## src/rtl/mips_pkg.sv

```systemverilog
// mips_pkg: shared definitions for the memory loader.
//   - state_t       : loader FSM states (CHECK/ERROR only with LOADER_CHECKSUM_EN)
//   - ADDR_W_DEF    : default memory address width
//   - MAX_WORDS_DEF : default per-phase length cap
//   - sat_len()     : clamp a requested length to the cap
//   - is_load_state(): states in which the host stream is accepted
// Optional feature macro: LOADER_CHECKSUM_EN
package mips_pkg;

   localparam int ADDR_W_DEF    = 7;
   localparam int MAX_WORDS_DEF = 128;

`ifdef LOADER_CHECKSUM_EN
   typedef enum logic [2:0] {
      ST_IDLE   = 3'd0,
      ST_LOAD_I = 3'd1,
      ST_LOAD_D = 3'd2,
      ST_CHECK  = 3'd3,
      ST_RUN    = 3'd4,
      ST_ERROR  = 3'd5
   } state_t;
`else
   typedef enum logic [2:0] {
      ST_IDLE   = 3'd0,
      ST_LOAD_I = 3'd1,
      ST_LOAD_D = 3'd2,
      ST_RUN    = 3'd4
   } state_t;
`endif

   function automatic logic [8:0] sat_len(input logic [7:0] len, input int max_words);
      if (int'({24'd0, len}) > max_words) return 9'(max_words);
      return {1'b0, len};
   endfunction

   function automatic logic is_load_state(input state_t s);
      logic r;
      r = (s == ST_LOAD_I) || (s == ST_LOAD_D);
`ifdef LOADER_CHECKSUM_EN
      r = r || (s == ST_CHECK);
`endif
      return r;
   endfunction

endpackage

```

## src/rtl/load_addr_ctr.sv

```systemverilog
// load_addr_ctr: per-phase word counter for the loader.
//   clk, reset : clock, async active-high reset
//   clr, len   : restart a phase with length len (saturated to MAX_WORDS)
//   inc        : one word transferred
//   idx        : current word index (starts at 0, never wraps)
//   last       : the next transfer is the final one of the phase
// Remaining words are kept as a down-counter; the index runs alongside.
module load_addr_ctr
   import mips_pkg::*;
#(
   parameter int ADDR_W    = ADDR_W_DEF,
   parameter int MAX_WORDS = MAX_WORDS_DEF
) (
   input  logic              clk,
   input  logic              reset,
   input  logic              clr,
   input  logic [7:0]        len,
   input  logic              inc,
   output logic [ADDR_W-1:0] idx,
   output logic              last
);

   logic [8:0]        rem_q, rem_d;
   logic [ADDR_W-1:0] idx_q, idx_d;

   always_comb begin
      rem_d = rem_q;
      idx_d = idx_q;
      if (clr) begin
         rem_d = sat_len(len, MAX_WORDS);
         idx_d = '0;
      end else if (inc && (rem_q != 9'd0)) begin
         rem_d = rem_q - 9'd1;
         // hold at the top address instead of wrapping to 0
         if (idx_q != ADDR_W'(MAX_WORDS - 1)) idx_d = idx_q + 1'b1;
      end
   end

   always_ff @(posedge clk or posedge reset) begin
      if (reset) begin
         rem_q <= '0;
         idx_q <= '0;
      end else begin
         rem_q <= rem_d;
         idx_q <= idx_d;
      end
   end

   assign idx  = idx_q;
   assign last = (rem_q == 9'd1);

endmodule

```

## src/rtl/mem_load_ctrl.sv

```systemverilog
// mem_load_ctrl: loads instruction and data memories from a host word
// stream, then enables the processor.
//   clk, reset                       : clock, async active-high reset
//   start, i_len, d_len              : load request and phase lengths
//   host_valid, host_word/host_ready : host stream handshake
//   halt                             : return from RUN to IDLE
//   instruction/instructionAddress/instr_we : instruction memory write port
//   data/dataAddress/writeEnable            : data memory write port
//   cpu_run, busy, load_err          : status
// Optional feature macro: LOADER_CHECKSUM_EN (checksum word after the load)
//
// state   | meaning
// IDLE    | waiting for start
// LOAD_I  | streaming words into instruction memory
// LOAD_D  | streaming words into data memory
// CHECK   | waiting for the checksum word (macro only)
// RUN     | processor enabled
// ERROR   | checksum mismatch, load_err high (macro only)
module mem_load_ctrl
   import mips_pkg::*;
#(
   parameter int ADDR_W    = ADDR_W_DEF,
   parameter int MAX_WORDS = MAX_WORDS_DEF
) (
   input  logic              clk,
   input  logic              reset,
   input  logic              start,
   input  logic [7:0]        i_len,
   input  logic [7:0]        d_len,
   input  logic              host_valid,
   input  logic [31:0]       host_word,
   output logic              host_ready,
   input  logic              halt,
   output logic [31:0]       instruction,
   output logic [ADDR_W-1:0] instructionAddress,
   output logic              instr_we,
   output logic [31:0]       data,
   output logic [ADDR_W-1:0] dataAddress,
   output logic              writeEnable,
   output logic              cpu_run,
   output logic              busy,
   output logic              load_err
);

`ifdef LOADER_CHECKSUM_EN
   localparam state_t ST_POST = ST_CHECK;
`else
   localparam state_t ST_POST = ST_RUN;
`endif

   state_t            state_q, state_d;
   logic [7:0]        d_len_q, d_len_d;
   logic              instr_we_q, instr_we_d;
   logic [31:0]       instruction_q, instruction_d;
   logic [ADDR_W-1:0] iaddr_q, iaddr_d;
   logic              we_q, we_d;
   logic [31:0]       data_q, data_d;
   logic [ADDR_W-1:0] daddr_q, daddr_d;
   logic              cpu_run_q, cpu_run_d;
   logic              busy_q, busy_d;
`ifdef LOADER_CHECKSUM_EN
   logic [31:0]       sum_q, sum_d;
   logic              load_err_q, load_err_d;
`endif

   logic              accept, xfer;
   logic              ctr_clr, ctr_inc, ctr_last;
   logic [7:0]        ctr_len;
   logic [ADDR_W-1:0] ctr_idx;

   load_addr_ctr #(.ADDR_W(ADDR_W), .MAX_WORDS(MAX_WORDS)) u_ctr (
      .clk   (clk),
      .reset (reset),
      .clr   (ctr_clr),
      .len   (ctr_len),
      .inc   (ctr_inc),
      .idx   (ctr_idx),
      .last  (ctr_last)
   );

   assign host_ready = is_load_state(state_q);

   always_comb begin
      state_d       = state_q;
      d_len_d       = d_len_q;
      instr_we_d    = 1'b0;
      instruction_d = instruction_q;
      iaddr_d       = iaddr_q;
      we_d          = 1'b0;
      data_d        = data_q;
      daddr_d       = daddr_q;
      ctr_clr       = 1'b0;
      ctr_inc       = 1'b0;
      ctr_len       = d_len_q;
      accept        = (state_q == ST_IDLE);
`ifdef LOADER_CHECKSUM_EN
      sum_d         = sum_q;
      // a new start also clears a checksum failure
      if (state_q == ST_ERROR) accept = 1'b1;
`endif
      accept        = accept && start;
      xfer          = host_valid && host_ready;

      if (accept) begin
         d_len_d = d_len;
         ctr_clr = 1'b1;
`ifdef LOADER_CHECKSUM_EN
         sum_d   = '0;
`endif
         if (i_len != 8'd0) begin
            ctr_len = i_len;
            state_d = ST_LOAD_I;
         end else if (d_len != 8'd0) begin
            ctr_len = d_len;
            state_d = ST_LOAD_D;
         end else begin
            state_d = ST_POST;
         end
      end else begin
         case (state_q)
            ST_LOAD_I: if (xfer) begin
               instr_we_d    = 1'b1;
               instruction_d = host_word;
               iaddr_d       = ctr_idx;
               ctr_inc       = 1'b1;
`ifdef LOADER_CHECKSUM_EN
               sum_d         = sum_q + host_word;
`endif
               if (ctr_last) begin
                  ctr_clr = 1'b1;
                  state_d = (d_len_q != 8'd0) ? ST_LOAD_D : ST_POST;
               end
            end
            ST_LOAD_D: if (xfer) begin
               we_d    = 1'b1;
               data_d  = host_word;
               daddr_d = ctr_idx;
               ctr_inc = 1'b1;
`ifdef LOADER_CHECKSUM_EN
               sum_d   = sum_q + host_word;
`endif
               if (ctr_last) state_d = ST_POST;
            end
`ifdef LOADER_CHECKSUM_EN
            ST_CHECK: if (xfer) state_d = (host_word == sum_q) ? ST_RUN : ST_ERROR;
`endif
            ST_RUN: if (halt) state_d = ST_IDLE;
            default: ;
         endcase
      end

      // cpu_run lags entry into RUN by one cycle so it follows the last strobe
      cpu_run_d  = (state_q == ST_RUN) && (state_d == ST_RUN);
      busy_d     = is_load_state(state_d);
`ifdef LOADER_CHECKSUM_EN
      load_err_d = (state_d == ST_ERROR);
`endif
   end

   always_ff @(posedge clk or posedge reset) begin
      if (reset) begin
         state_q       <= ST_IDLE;
         d_len_q       <= '0;
         instr_we_q    <= 1'b0;
         instruction_q <= '0;
         iaddr_q       <= '0;
         we_q          <= 1'b0;
         data_q        <= '0;
         daddr_q       <= '0;
         cpu_run_q     <= 1'b0;
         busy_q        <= 1'b0;
`ifdef LOADER_CHECKSUM_EN
         sum_q         <= '0;
         load_err_q    <= 1'b0;
`endif
      end else begin
         state_q       <= state_d;
         d_len_q       <= d_len_d;
         instr_we_q    <= instr_we_d;
         instruction_q <= instruction_d;
         iaddr_q       <= iaddr_d;
         we_q          <= we_d;
         data_q        <= data_d;
         daddr_q       <= daddr_d;
         cpu_run_q     <= cpu_run_d;
         busy_q        <= busy_d;
`ifdef LOADER_CHECKSUM_EN
         sum_q         <= sum_d;
         load_err_q    <= load_err_d;
`endif
      end
   end

   assign instr_we           = instr_we_q;
   assign instruction        = instruction_q;
   assign instructionAddress = iaddr_q;
   assign writeEnable        = we_q;
   assign data               = data_q;
   assign dataAddress        = daddr_q;
   assign cpu_run            = cpu_run_q;
   assign busy               = busy_q;
`ifdef LOADER_CHECKSUM_EN
   assign load_err           = load_err_q;
`else
   assign load_err           = 1'b0;
`endif

endmodule

```

## config.mk

```make
export PLATFORM = ihp-sg13g2
export DESIGN_NAME = mem_load_ctrl
export DESIGN_NICKNAME = d
export VERILOG_FILES = /design/src/rtl/mips_pkg.sv /design/src/rtl/load_addr_ctr.sv /design/src/rtl/mem_load_ctrl.sv
export SDC_FILE = /design/constraint.sdc
export NUM_CORES = 1
export LEC_CHECK = 0
export BUFFER_PORTS_ARGS = -buffer_cell sg13g2_buf_4
export CAP_MARGIN = 10
export CORE_AREA = 20 20 173 130
export CTS_CLUSTER_SIZE = 5
export DETAILED_ROUTE_END_ITERATION = 12
export DIE_AREA = 0 0 193 150
export PLACE_DENSITY = 0.82
export SYNTH_ARGS = -nofsm -noshare
export SYNTH_HDL_FRONTEND = slang
export SYNTH_SLANG_ARGS = --single-unit
```

## constraint.sdc

```tcl
create_clock -name clk -period 3.5 [get_ports clk]
set_clock_uncertainty 0.1 [all_clocks]
set_input_delay 0.7 -clock clk [delete_from_list [all_inputs] [get_ports clk]]
set_output_delay 0.7 -clock clk [all_outputs]
set_load 0.02 [all_outputs]
```

* Word level (Yosys, flattened, before mapping) *
Index checks and enable logic that the tools add are counted.

storage, ports and cells
  register bits = 109
  input port bits = 53
  output and inout bits = 84
  logic and storage cells = 74

cells by class
  $add $sub $neg = 2
  order comparisons = 1
  equality and inequality tests = 8
  mux-type cells = 33
  bitwise operators = 1
  reduce and logical (&&, ||, !) cells = 17

operator list
  cell                 number
  $mux 9               4
  $mux 3               9
  $mux 8               3
  $reduce_bool 8->1    3
  $mux 7               3
  $mux 1               13
  $eq 9x1->1 const B   1
  $pmux 3 s3           1
  $reduce_bool 9->1    1
  $sub 9x1->9 const B  1
  $gt 8x8->1 const B   1
  $add 7x1->7 const B  1
  $ne 7x7->1 const B   1
  $eq 3x1->1 const B   2
  $eq 3x2->1 const B   2
  $eq 3x3->1 const B   2
  $reduce_and 3->1     2
  $logic_and 1x1->1    4
  $reduce_bool 2->1    2
  $logic_not 3->1      1
  $logic_or 1x1->1     2
  $reduce_and 2->1     1
  $reduce_or 2->1      1
  $not 1->1            1

* Depth between registers and ports, before layout *
Gate-level depths: netlist (run 1).

  depth after elaboration = 9
  depth in mapped cells = 8
  mapped depth without buffers = 7

* Hierarchy *
From an unflattened synthesis (run 1), not the netlist that was laid out.

unflattened totals
  cells, all modules = 380
  area total of the unflattened synthesis = 8783.1 µm²

modules (own cells, without submodules)
  module         times used  cells an instance  area each (µm²)  seq. area each (µm²)
  mem_load_ctrl  1           265                6999.6           4556.0
  load_addr_ctr  1           115                1783.5           783.8

* Worst setup path before layout (run 1) *
Ideal clock, no wire load.

  path type = input to register
  start = in i_len[1]
  end = reg u_ctr.rem_q[7]
  setup time = 0.138 ns
  arrival time = 1.489 ns
  data required time = 3.262 ns
  path slack = 1.772 ns
  stages on the path = 6
  buffers on the path = 1
  cells stage by stage = or4_1 -> nor3_2 -> a21o_1 -> a22oi_1 -> buf_4 -> a221oi_1

between the ends
  cells in the longest elaborated chain, start to end = 8

RTL lines
  item                  line                  RTL
  start, declared       mem_load_ctrl.sv:28   input logic [7:0] i_len,
  $reduce_bool 8->1     mem_load_ctrl.sv:110  if (i_len != 8'd0) begin
  $mux 8 (*)            mem_load_ctrl.sv:110
  $mux 8 (*)            mem_load_ctrl.sv:104  if (accept) begin
  $gt 8x8->1            mips_pkg.sv:32        if (int'({24'd0, len}) > max_words) return 9'(max_words);
  $mux 1                mips_pkg.sv:32
  $mux 1                load_addr_ctr.sv:29   if (clr) begin
  $mux 9 (*)            mips_pkg.sv:33        return {1'b0, len};
  $mux 9 (*)            load_addr_ctr.sv:29
  end signal, assigned  load_addr_ctr.sv:44   rem_q <= rem_d;
  end, declared         load_addr_ctr.sv:23   logic [8:0] rem_q, rem_d;

Every way passes the cells marked *; elsewhere a longest branch is shown, timed or not. The select of a mux whose other input is x is not followed.
A chain may end at the register's enable or synchronous reset.

* Worst setup path in the final report (run 1) *
  start = in host_valid
  end = reg instruction_q[7] (netlist: instruction[7])

between the ends
  cells in the longest elaborated chain, start to end = 2

RTL lines
  item                        line                  RTL
  start, declared             mem_load_ctrl.sv:30   input logic host_valid,
  $logic_and 1x1->1           mem_load_ctrl.sv:102  xfer = host_valid && host_ready;
  $reduce_and 3->1 (no line)  -
  end signal, assigned        mem_load_ctrl.sv:180  instruction_q <= instruction_d;
  end, declared               mem_load_ctrl.sv:54   logic [31:0] instruction_q, instruction_d;

No other way between the ends.

==> results.sh, run 1 <==
export IMPL_drt_wl_total_um=17890
export IMPL_nNetsFinal=581
export IMPL_sequentialPowerShare_pct=53.3
export IMPL_clk_latency_ns=0.30
export IMPL_post_route_period_util_pct=52.72
export IMPL_finalInstanceArea_mm2=0.01131
export IMPL_synth_top_area_share_pct=62.98
export IMPL_relSlewSlack_pct=85.12
export IMPL_min_delay_path_depth=1
export IMPL_timing_hold_violations_final=0
export IMPL_drc=0
export IMPL_post_dp_hpwl_um=14460
export IMPL_p_leak_nw=410.8
export IMPL_root_buffer="buf_8"
export IMPL_finalMaxSlewViolations=0
export IMPL_vias=3306
export IMPL_grt_setup_unrepaired="false"
export IMPL_min_to="u_ctr.rem_q[8]"
export IMPL_max_clock_path_buffers=2
export IMPL_postCtsSetupBuffers=0
export IMPL_placed_cell_area_mm2=0.01054
export IMPL_crit_slowest_cell="buf_1"
export IMPL_pwr_share_clk_pct=20.8
export IMPL_cp_max_fo=8
export IMPL_grt_max_degree=17
export IMPL_rrSetupSlack_ns=1.94
export IMPL_cts_htree_levels=4
export IMPL_synth_distinct_cells=34
export IMPL_critPathKind="input pin to flip-flop"
export IMPL_worstPathArrival_ns=1.92
export IMPL_status="finished with violations"
export IMPL_violations="fanout limit"
export IMPL_start_kind="input pin"
export IMPL_drv_fanout=1
export IMPL_worst_slew_pin_slew_ns=0.3731
export IMPL_crit_family="buffers and inverters"
export IMPL_clock_sinks=109
export IMPL_die_h_um=150
export IMPL_drive_gt1_share_pct=30.62
export IMPL_ctsHoldBuffers=0
export IMPL_die_w_um=193
export IMPL_max_freq_mhz=542.0
export IMPL_setup_tns_ns=0
export IMPL_yosysTopAreaCell="dfrbpq_1"
export IMPL_yosys_warnings=1
export IMPL_synth_main_ff_cell="dfrbpq_1"
export IMPL_rr_startpoint="state_q[2]"
export IMPL_grt_pass1_vias=3509
export IMPL_antenna_found_initial=0
export IMPL_vdd_drop_max_mv=2.927
export IMPL_antenna_left=0
export IMPL_drt_wirelength_per_cell_um=33.82
export IMPL_track_usage_pct=8.418
export IMPL_syn_num_nets=408
export IMPL_fp_row_count=28
export IMPL_syn_area_mm2=0.008479
export IMPL_first_iter_violations=170
export IMPL_ys_ff_latch=109
export IMPL_io_pins=137
export IMPL_initial_core_util_pct=52.48
export IMPL_grt_pass1_wl_um=26920
export IMPL_cts_resized=0
export IMPL_grt_overflow_total=0
export IMPL_gp_congestion=0.5070
export IMPL_reg2reg_depth=6
export IMPL_area_growth_syn_to_layout_pct=33.34
export IMPL_critical_path_max_stage_delay_ns=0.26
export IMPL_setup_viol=0
export IMPL_synth_common_cells="109 x dfrbpq_1, 84 x mux2_1, 17 x nor2_1"
export IMPL_cts_made_buffers=17
export IMPL_synth_cells=355
export IMPL_hold_start="u_ctr.rem_q[8]"
export IMPL_ys_seq_area_share_pct=62.98
export IMPL_dieArea_mm2=0.02895
export IMPL_crit_path_end_kind="flip-flop"
export IMPL_rr_endpoint="instruction[7]"
export IMPL_critPathBufInv=4
export IMPL_clkTransAtPathRegs_ns=0.03
export IMPL_portBuffers=135
export IMPL_avgSynthCellArea_um2=23.88
export IMPL_power_frac_comb_pct=25.9
export IMPL_p_switching_mw=1.160
export IMPL_p_int_mw=3.796
export IMPL_power_density_mw_per_mm2=438.3
export IMPL_maxCapViolations=0
export IMPL_nWellTaps=0
export IMPL_cts_tree="built"
export IMPL_path_cells="buf_4 -> nor2b_2 -> nand3b_1 -> inv_2 -> buf_1 -> buf_1 -> mux2_1"
export IMPL_crit_top_cell="buf_1"
export IMPL_min_path_type="flip-flop to flip-flop"
export IMPL_viasPerCell=6.250
export IMPL_synthTopCellsByArea="dfrbpq_1 63%, mux2_1 18%, nor2_1 1.5%"
export IMPL_drt_pass1_iterations=4
export IMPL_synthMostInstantiatedCell="dfrbpq_1"
export IMPL_core_area_mm2=0.01616
export IMPL_cp_data_required_time_ns=3.57
export IMPL_fin_crit_ns=1.845
export IMPL_p_sw_share_pct=23.40
export IMPL_num_antenna_cells=0
power by group through the flow:
stage | registers [mW] | logic (mW) | clock network, mW
after detailed placement | 2.65 | 1.29 | 0
after CTS | 2.65 | 1.31 | 1.04
final | 2.64 | 1.29 | 1.03
after floorplan | 2.81 | 0.428 | 0
after global routing | 2.69 | 1.37 | 1.08
after global placement | 2.64 | 1.27 | 0
through the flow:
stage | std cells | setup slack, ns | power, mW | utilization, % | hold slack [ns]
after floorplan | 355 | 0.6202 | 3.240 | - | 0.1653
after global placement | 509 | 1.405 | 3.906 | 65.24 | 0.1761
after detailed placement | 509 | 1.362 | 3.947 | 65.24 | 0.1775
after CTS | 529 | 1.641 | 4.995 | 69.98 | 0.1854
after global routing | 529 | 1.568 | 5.144 | 69.98 | 0.1991
final | 529 | 1.655 | 4.956 | 69.98 | 0.1857
cells in the final DEF (no fill, tap or decap), drive strengths merged, types with 2 or more instances in the layout:
cell and n:
a21oi 8, nor2b 4, nand3b 6, and4 2, or2 5, nor2 19, nor3 7, nand2b 4
mux2 84, buf 187, nand4 7, nor4 6, o21ai 13, xor2 5, xnor2 5, a21o 9
nand3 8, dfrbpq 109, and2 3, or4 3, a22oi 9, nand2 10, inv 13
worst reg2reg max path, stage by stage (launching register included):
cell and delay, ns:
dfrbpq_1 0.21, nor2b_2 0.09, nand3b_1 0.17, inv_2 0.15
buf_1 0.23, buf_1 0.26, mux2_1 0.22
cells by family (layout without fill, tap and decap cells):
group / after synthesis / in the layout / synth area share, %
and+or+nand+nor: 85 / 85 / 9.844
other: 1 / 1 / 0.08560
buffers and inverters: 26 / 200 / 2.461
AOI/OAI and AO/OA: 40 / 40 / 4.939
muxes: 84 / 84 / 17.98
DFF: 109 / 109 / 62.98
xor gates and xnor gates: 10 / 10 / 1.712
worst max path at each step:
stage	slack, ns	start	to	depth (start not counted)
global placement	1.41	host_valid	data[2]	6
floorplan	0.62	reset	busy	1
finish	1.65	host_valid	instruction[7]	7
detailed placement	1.36	host_valid	data[3]	6
global route	1.57	host_valid	data[3]	6
CTS	1.64	host_valid	data[3]	6
registers in the layout, summed over array words and instances, names as in the netlist:
signal and flops:
instruction 32, d_len_q 8, u_ctr.rem_q 9, writeEnable 1, instructionAddress 7, cpu_run 1, data 32, state_q 3
busy 1, u_ctr.idx 7, dataAddress 7, instr_we 1
routing by layer:
| metal | vias up | wire, um | part of all wire (%) | global-route usage, % |
|---|---|---|---|---|
| Metal1 | 1716 | - | - | - |
| Metal2 | 1553 | 9405 | 53 | 20.87 |
| Metal3 | 37 | 8275 | 46 | 13.65 |
| Metal4 | 0 | 212 | 1.2 | 0 |
| Metal5 | - | 0 | 0 | 0 |
layout make-up:
cell class / instances / area [um^2]
sequential: 109 / 5340
clock buffer: 17 / 749.3
fill: 669 / 4850
timing repair buffer: 170 / 2214
inverter: 10 / 56.25
clock inverter: 3 / 16.33
multi-input combinational: 219 / 2923
tie: 1 / 7.258
Note: power is estimated with default switching activity, not from simulation.
==> run 2: changes to the inputs <==
==> constraint.sdc (replaced) <==
create_clock -name clk -period 1.9 [get_ports clk]
set_clock_uncertainty 0.1 [all_clocks]
set_input_delay 0.38 -clock clk [delete_from_list [all_inputs] [get_ports clk]]
set_output_delay 0.38 -clock clk [all_outputs]
set_load 0.02 [all_outputs]
==> run 2 against run 1 <==
Effect of this change: the run still ends with fanout limit unresolved; utilization grew 0.35 points; worst hold slack lost 0.061 ns; routed wire length shrank 3.5%; critical path depth shrank 1; die area is the same; design area grew 0.50%; sequential power grew 84%; clock power grew 83%; first-iteration DRC count shrank 10%; non-clock buffer count grew 4; via count grew 0.51%; combinational power grew 83%; critical path type is now flip-flop to flip-flop; critical endpoint is now u_ctr.rem_q[6]; largest power group unchanged.
==> results.sh, run 2 (synthesis gave the netlist of run 1 again) <==
export IMPL_relSlewSlack_pct=87.01
export IMPL_ctsHoldBuffers=0
export IMPL_dr_wl_metal3_um=8280
export IMPL_start_kind="flip-flop"
export IMPL_max_clock_path_buffers=2
export IMPL_drv_fanout=1
export IMPL_drc=0
export IMPL_fp_row_count=28
export IMPL_grt_pass1_wl_um=26100
export IMPL_wl_metal4_um=223
export IMPL_cts_resized=0
export IMPL_n_fill_cell=687
export IMPL_area_growth_syn_to_layout_pct=34.00
export IMPL_violations="fanout limit"
export IMPL_min_path_type="input pin to flip-flop"
export IMPL_grt_pass1_vias=3594
export IMPL_post_dp_hpwl_um=14000
export IMPL_timing_hold_violations_final=0
export IMPL_worstPathArrival_ns=1.58
export IMPL_first_iter_violations=153
export IMPL_num_antenna_cells=0
export IMPL_grt_max_degree=17
export IMPL_worst_slew_pin_slew_ns=0.3257
export IMPL_antenna_found_initial=0
export IMPL_layout_common_cells="136 x buf_4, 109 x dfrbpq_1, 84 x mux2_1, 36 x buf_1, 17 x nor2_1"
export IMPL_cts_tree="built"
export IMPL_drt_wl_total_um=17260
export IMPL_fin_crit_ns=1.529
export IMPL_cp_data_required_time_ns=1.96
export IMPL_max_freq_mhz=654.0
export IMPL_post_route_period_util_pct=80.48
export IMPL_drt_wirelength_per_cell_um=32.39
export IMPL_vdd_drop_max_mv=6.125
export IMPL_io_pins=137
export IMPL_setup_tns_ns=0
export IMPL_dieArea_mm2=0.02895
export IMPL_antenna_left=0
export IMPL_power_density_mw_per_mm2=800.3
export IMPL_final_util_pct=70.33
export IMPL_grt_setup_unrepaired="false"
export IMPL_root_buffer="buf_8"
export IMPL_rrSetupSlack_ns=0.37
export IMPL_layout_commonest_cell="buf_4"
export IMPL_portBuffers=135
export IMPL_initial_core_util_pct=52.48
export IMPL_viasPerCell=6.235
export IMPL_critPathKind="flip-flop to flip-flop"
export IMPL_finalMaxSlewViolations=0
export IMPL_gp_congestion=0.5066
export IMPL_setup_viol=0
export IMPL_vias=3323
export IMPL_wl_metal2_um=8758
export IMPL_clock_sinks=109
export IMPL_p_leak_nw=403.2
export IMPL_maxCapViolations=0
export IMPL_clk_latency_ns=0.29
export IMPL_grt_overflow_total=0
export IMPL_nWellTaps=0
export IMPL_cts_htree_levels=4
export IMPL_die_w_um=193
export IMPL_crit_path_end_kind="flip-flop"
export IMPL_die_h_um=150
export IMPL_status="finished with violations"
export IMPL_cp_max_fo=8
export IMPL_drt_pass1_iterations=4
export IMPL_track_usage_pct=8.108
export IMPL_nNetsFinal=585
export IMPL_core_area_mm2=0.01616
export IMPL_drive_gt1_share_pct=31.14
export IMPL_postCtsSetupBuffers=0
export IMPL_clkTransAtPathRegs_ns=0.03
export IMPL_cts_made_buffers=17
## run 2: cell count changes in the layout (fill, tap and decap cells not counted)
cell,previous run,this run
inv_2,1,2
inv_1,12,11
buf_1,35,36
buf_2,0,1
buf_8,1,2
buf_4,135,136
## run 2: power by group
| part | total (mW) | internal, mW | switching (mW) |
|---|---|---|---|
| combinational | 2.36 | 1.32 | 1.05 |
| sequential | 4.85 | 4.42 | 0.432 |
| clock | 1.88 | 1.26 | 0.617 |
## run 2: metal layers
metal / GRT usage, % / vias to the layer above / part of all wire [%]
Metal1: - / 1714 / -
Metal2: 19.16 / 1561 / 51
Metal3: 13.78 / 48 / 48
Metal4: 0.1108 / 0 / 1.3
Metal5: 0 / - / 0
## run 2: final cells by class
class / count / area [um^2] / area share, %
inverter: 10 / 58.06 / 0.5110
multi-input combinational: 219 / 2923 / 25.73
sequential: 109 / 5340 / 47.00
clock inverter: 3 / 16.33 / 0.1437
clock buffer: 17 / 749.3 / 6.595
tie: 1 / 7.258 / 0.06388
timing repair buffer: 174 / 2268 / 19.96
## run 2: per-stage QoR
step	instances	total power [mW]	setup WS (ns)	hold slack, ns	area, um^2
finish	533	9.093	0.3709	0.1243	11360
global route	533	9.443	0.2454	0.1077	11360
CTS	533	9.173	0.3730	0.09735	11360
detailed placement	513	7.257	0.2257	0.1825	10600
global placement	513	7.201	0.2797	0.1786	10600
floorplan	355	5.955	0.2576	0.1653	8481
## run 2: path summary, 6_finish.rpt
kind	startpoint	end	cells after the start
hold reg to reg	u_ctr.rem_q[8]	u_ctr.rem_q[8]	1
setup reg to reg	u_ctr.rem_q[7]	u_ctr.rem_q[6]	6
min in group asynchronous	reset	data[13]	2
setup / recovery	u_ctr.rem_q[7]	u_ctr.rem_q[6]	6
hold / removal	halt	cpu_run	2
max in group asynchronous	reset	d_len_q[1]	4
## run 2: worst max-delay path, cell delays in order, from the launching register on
cell	delay (ns)
dfrbpq_1	0.22
nor3_2	0.18
nand4_1	0.22
o21ai_1	0.28
buf_1	0.22
nand3b_1	0.12
o21ai_1	0.07
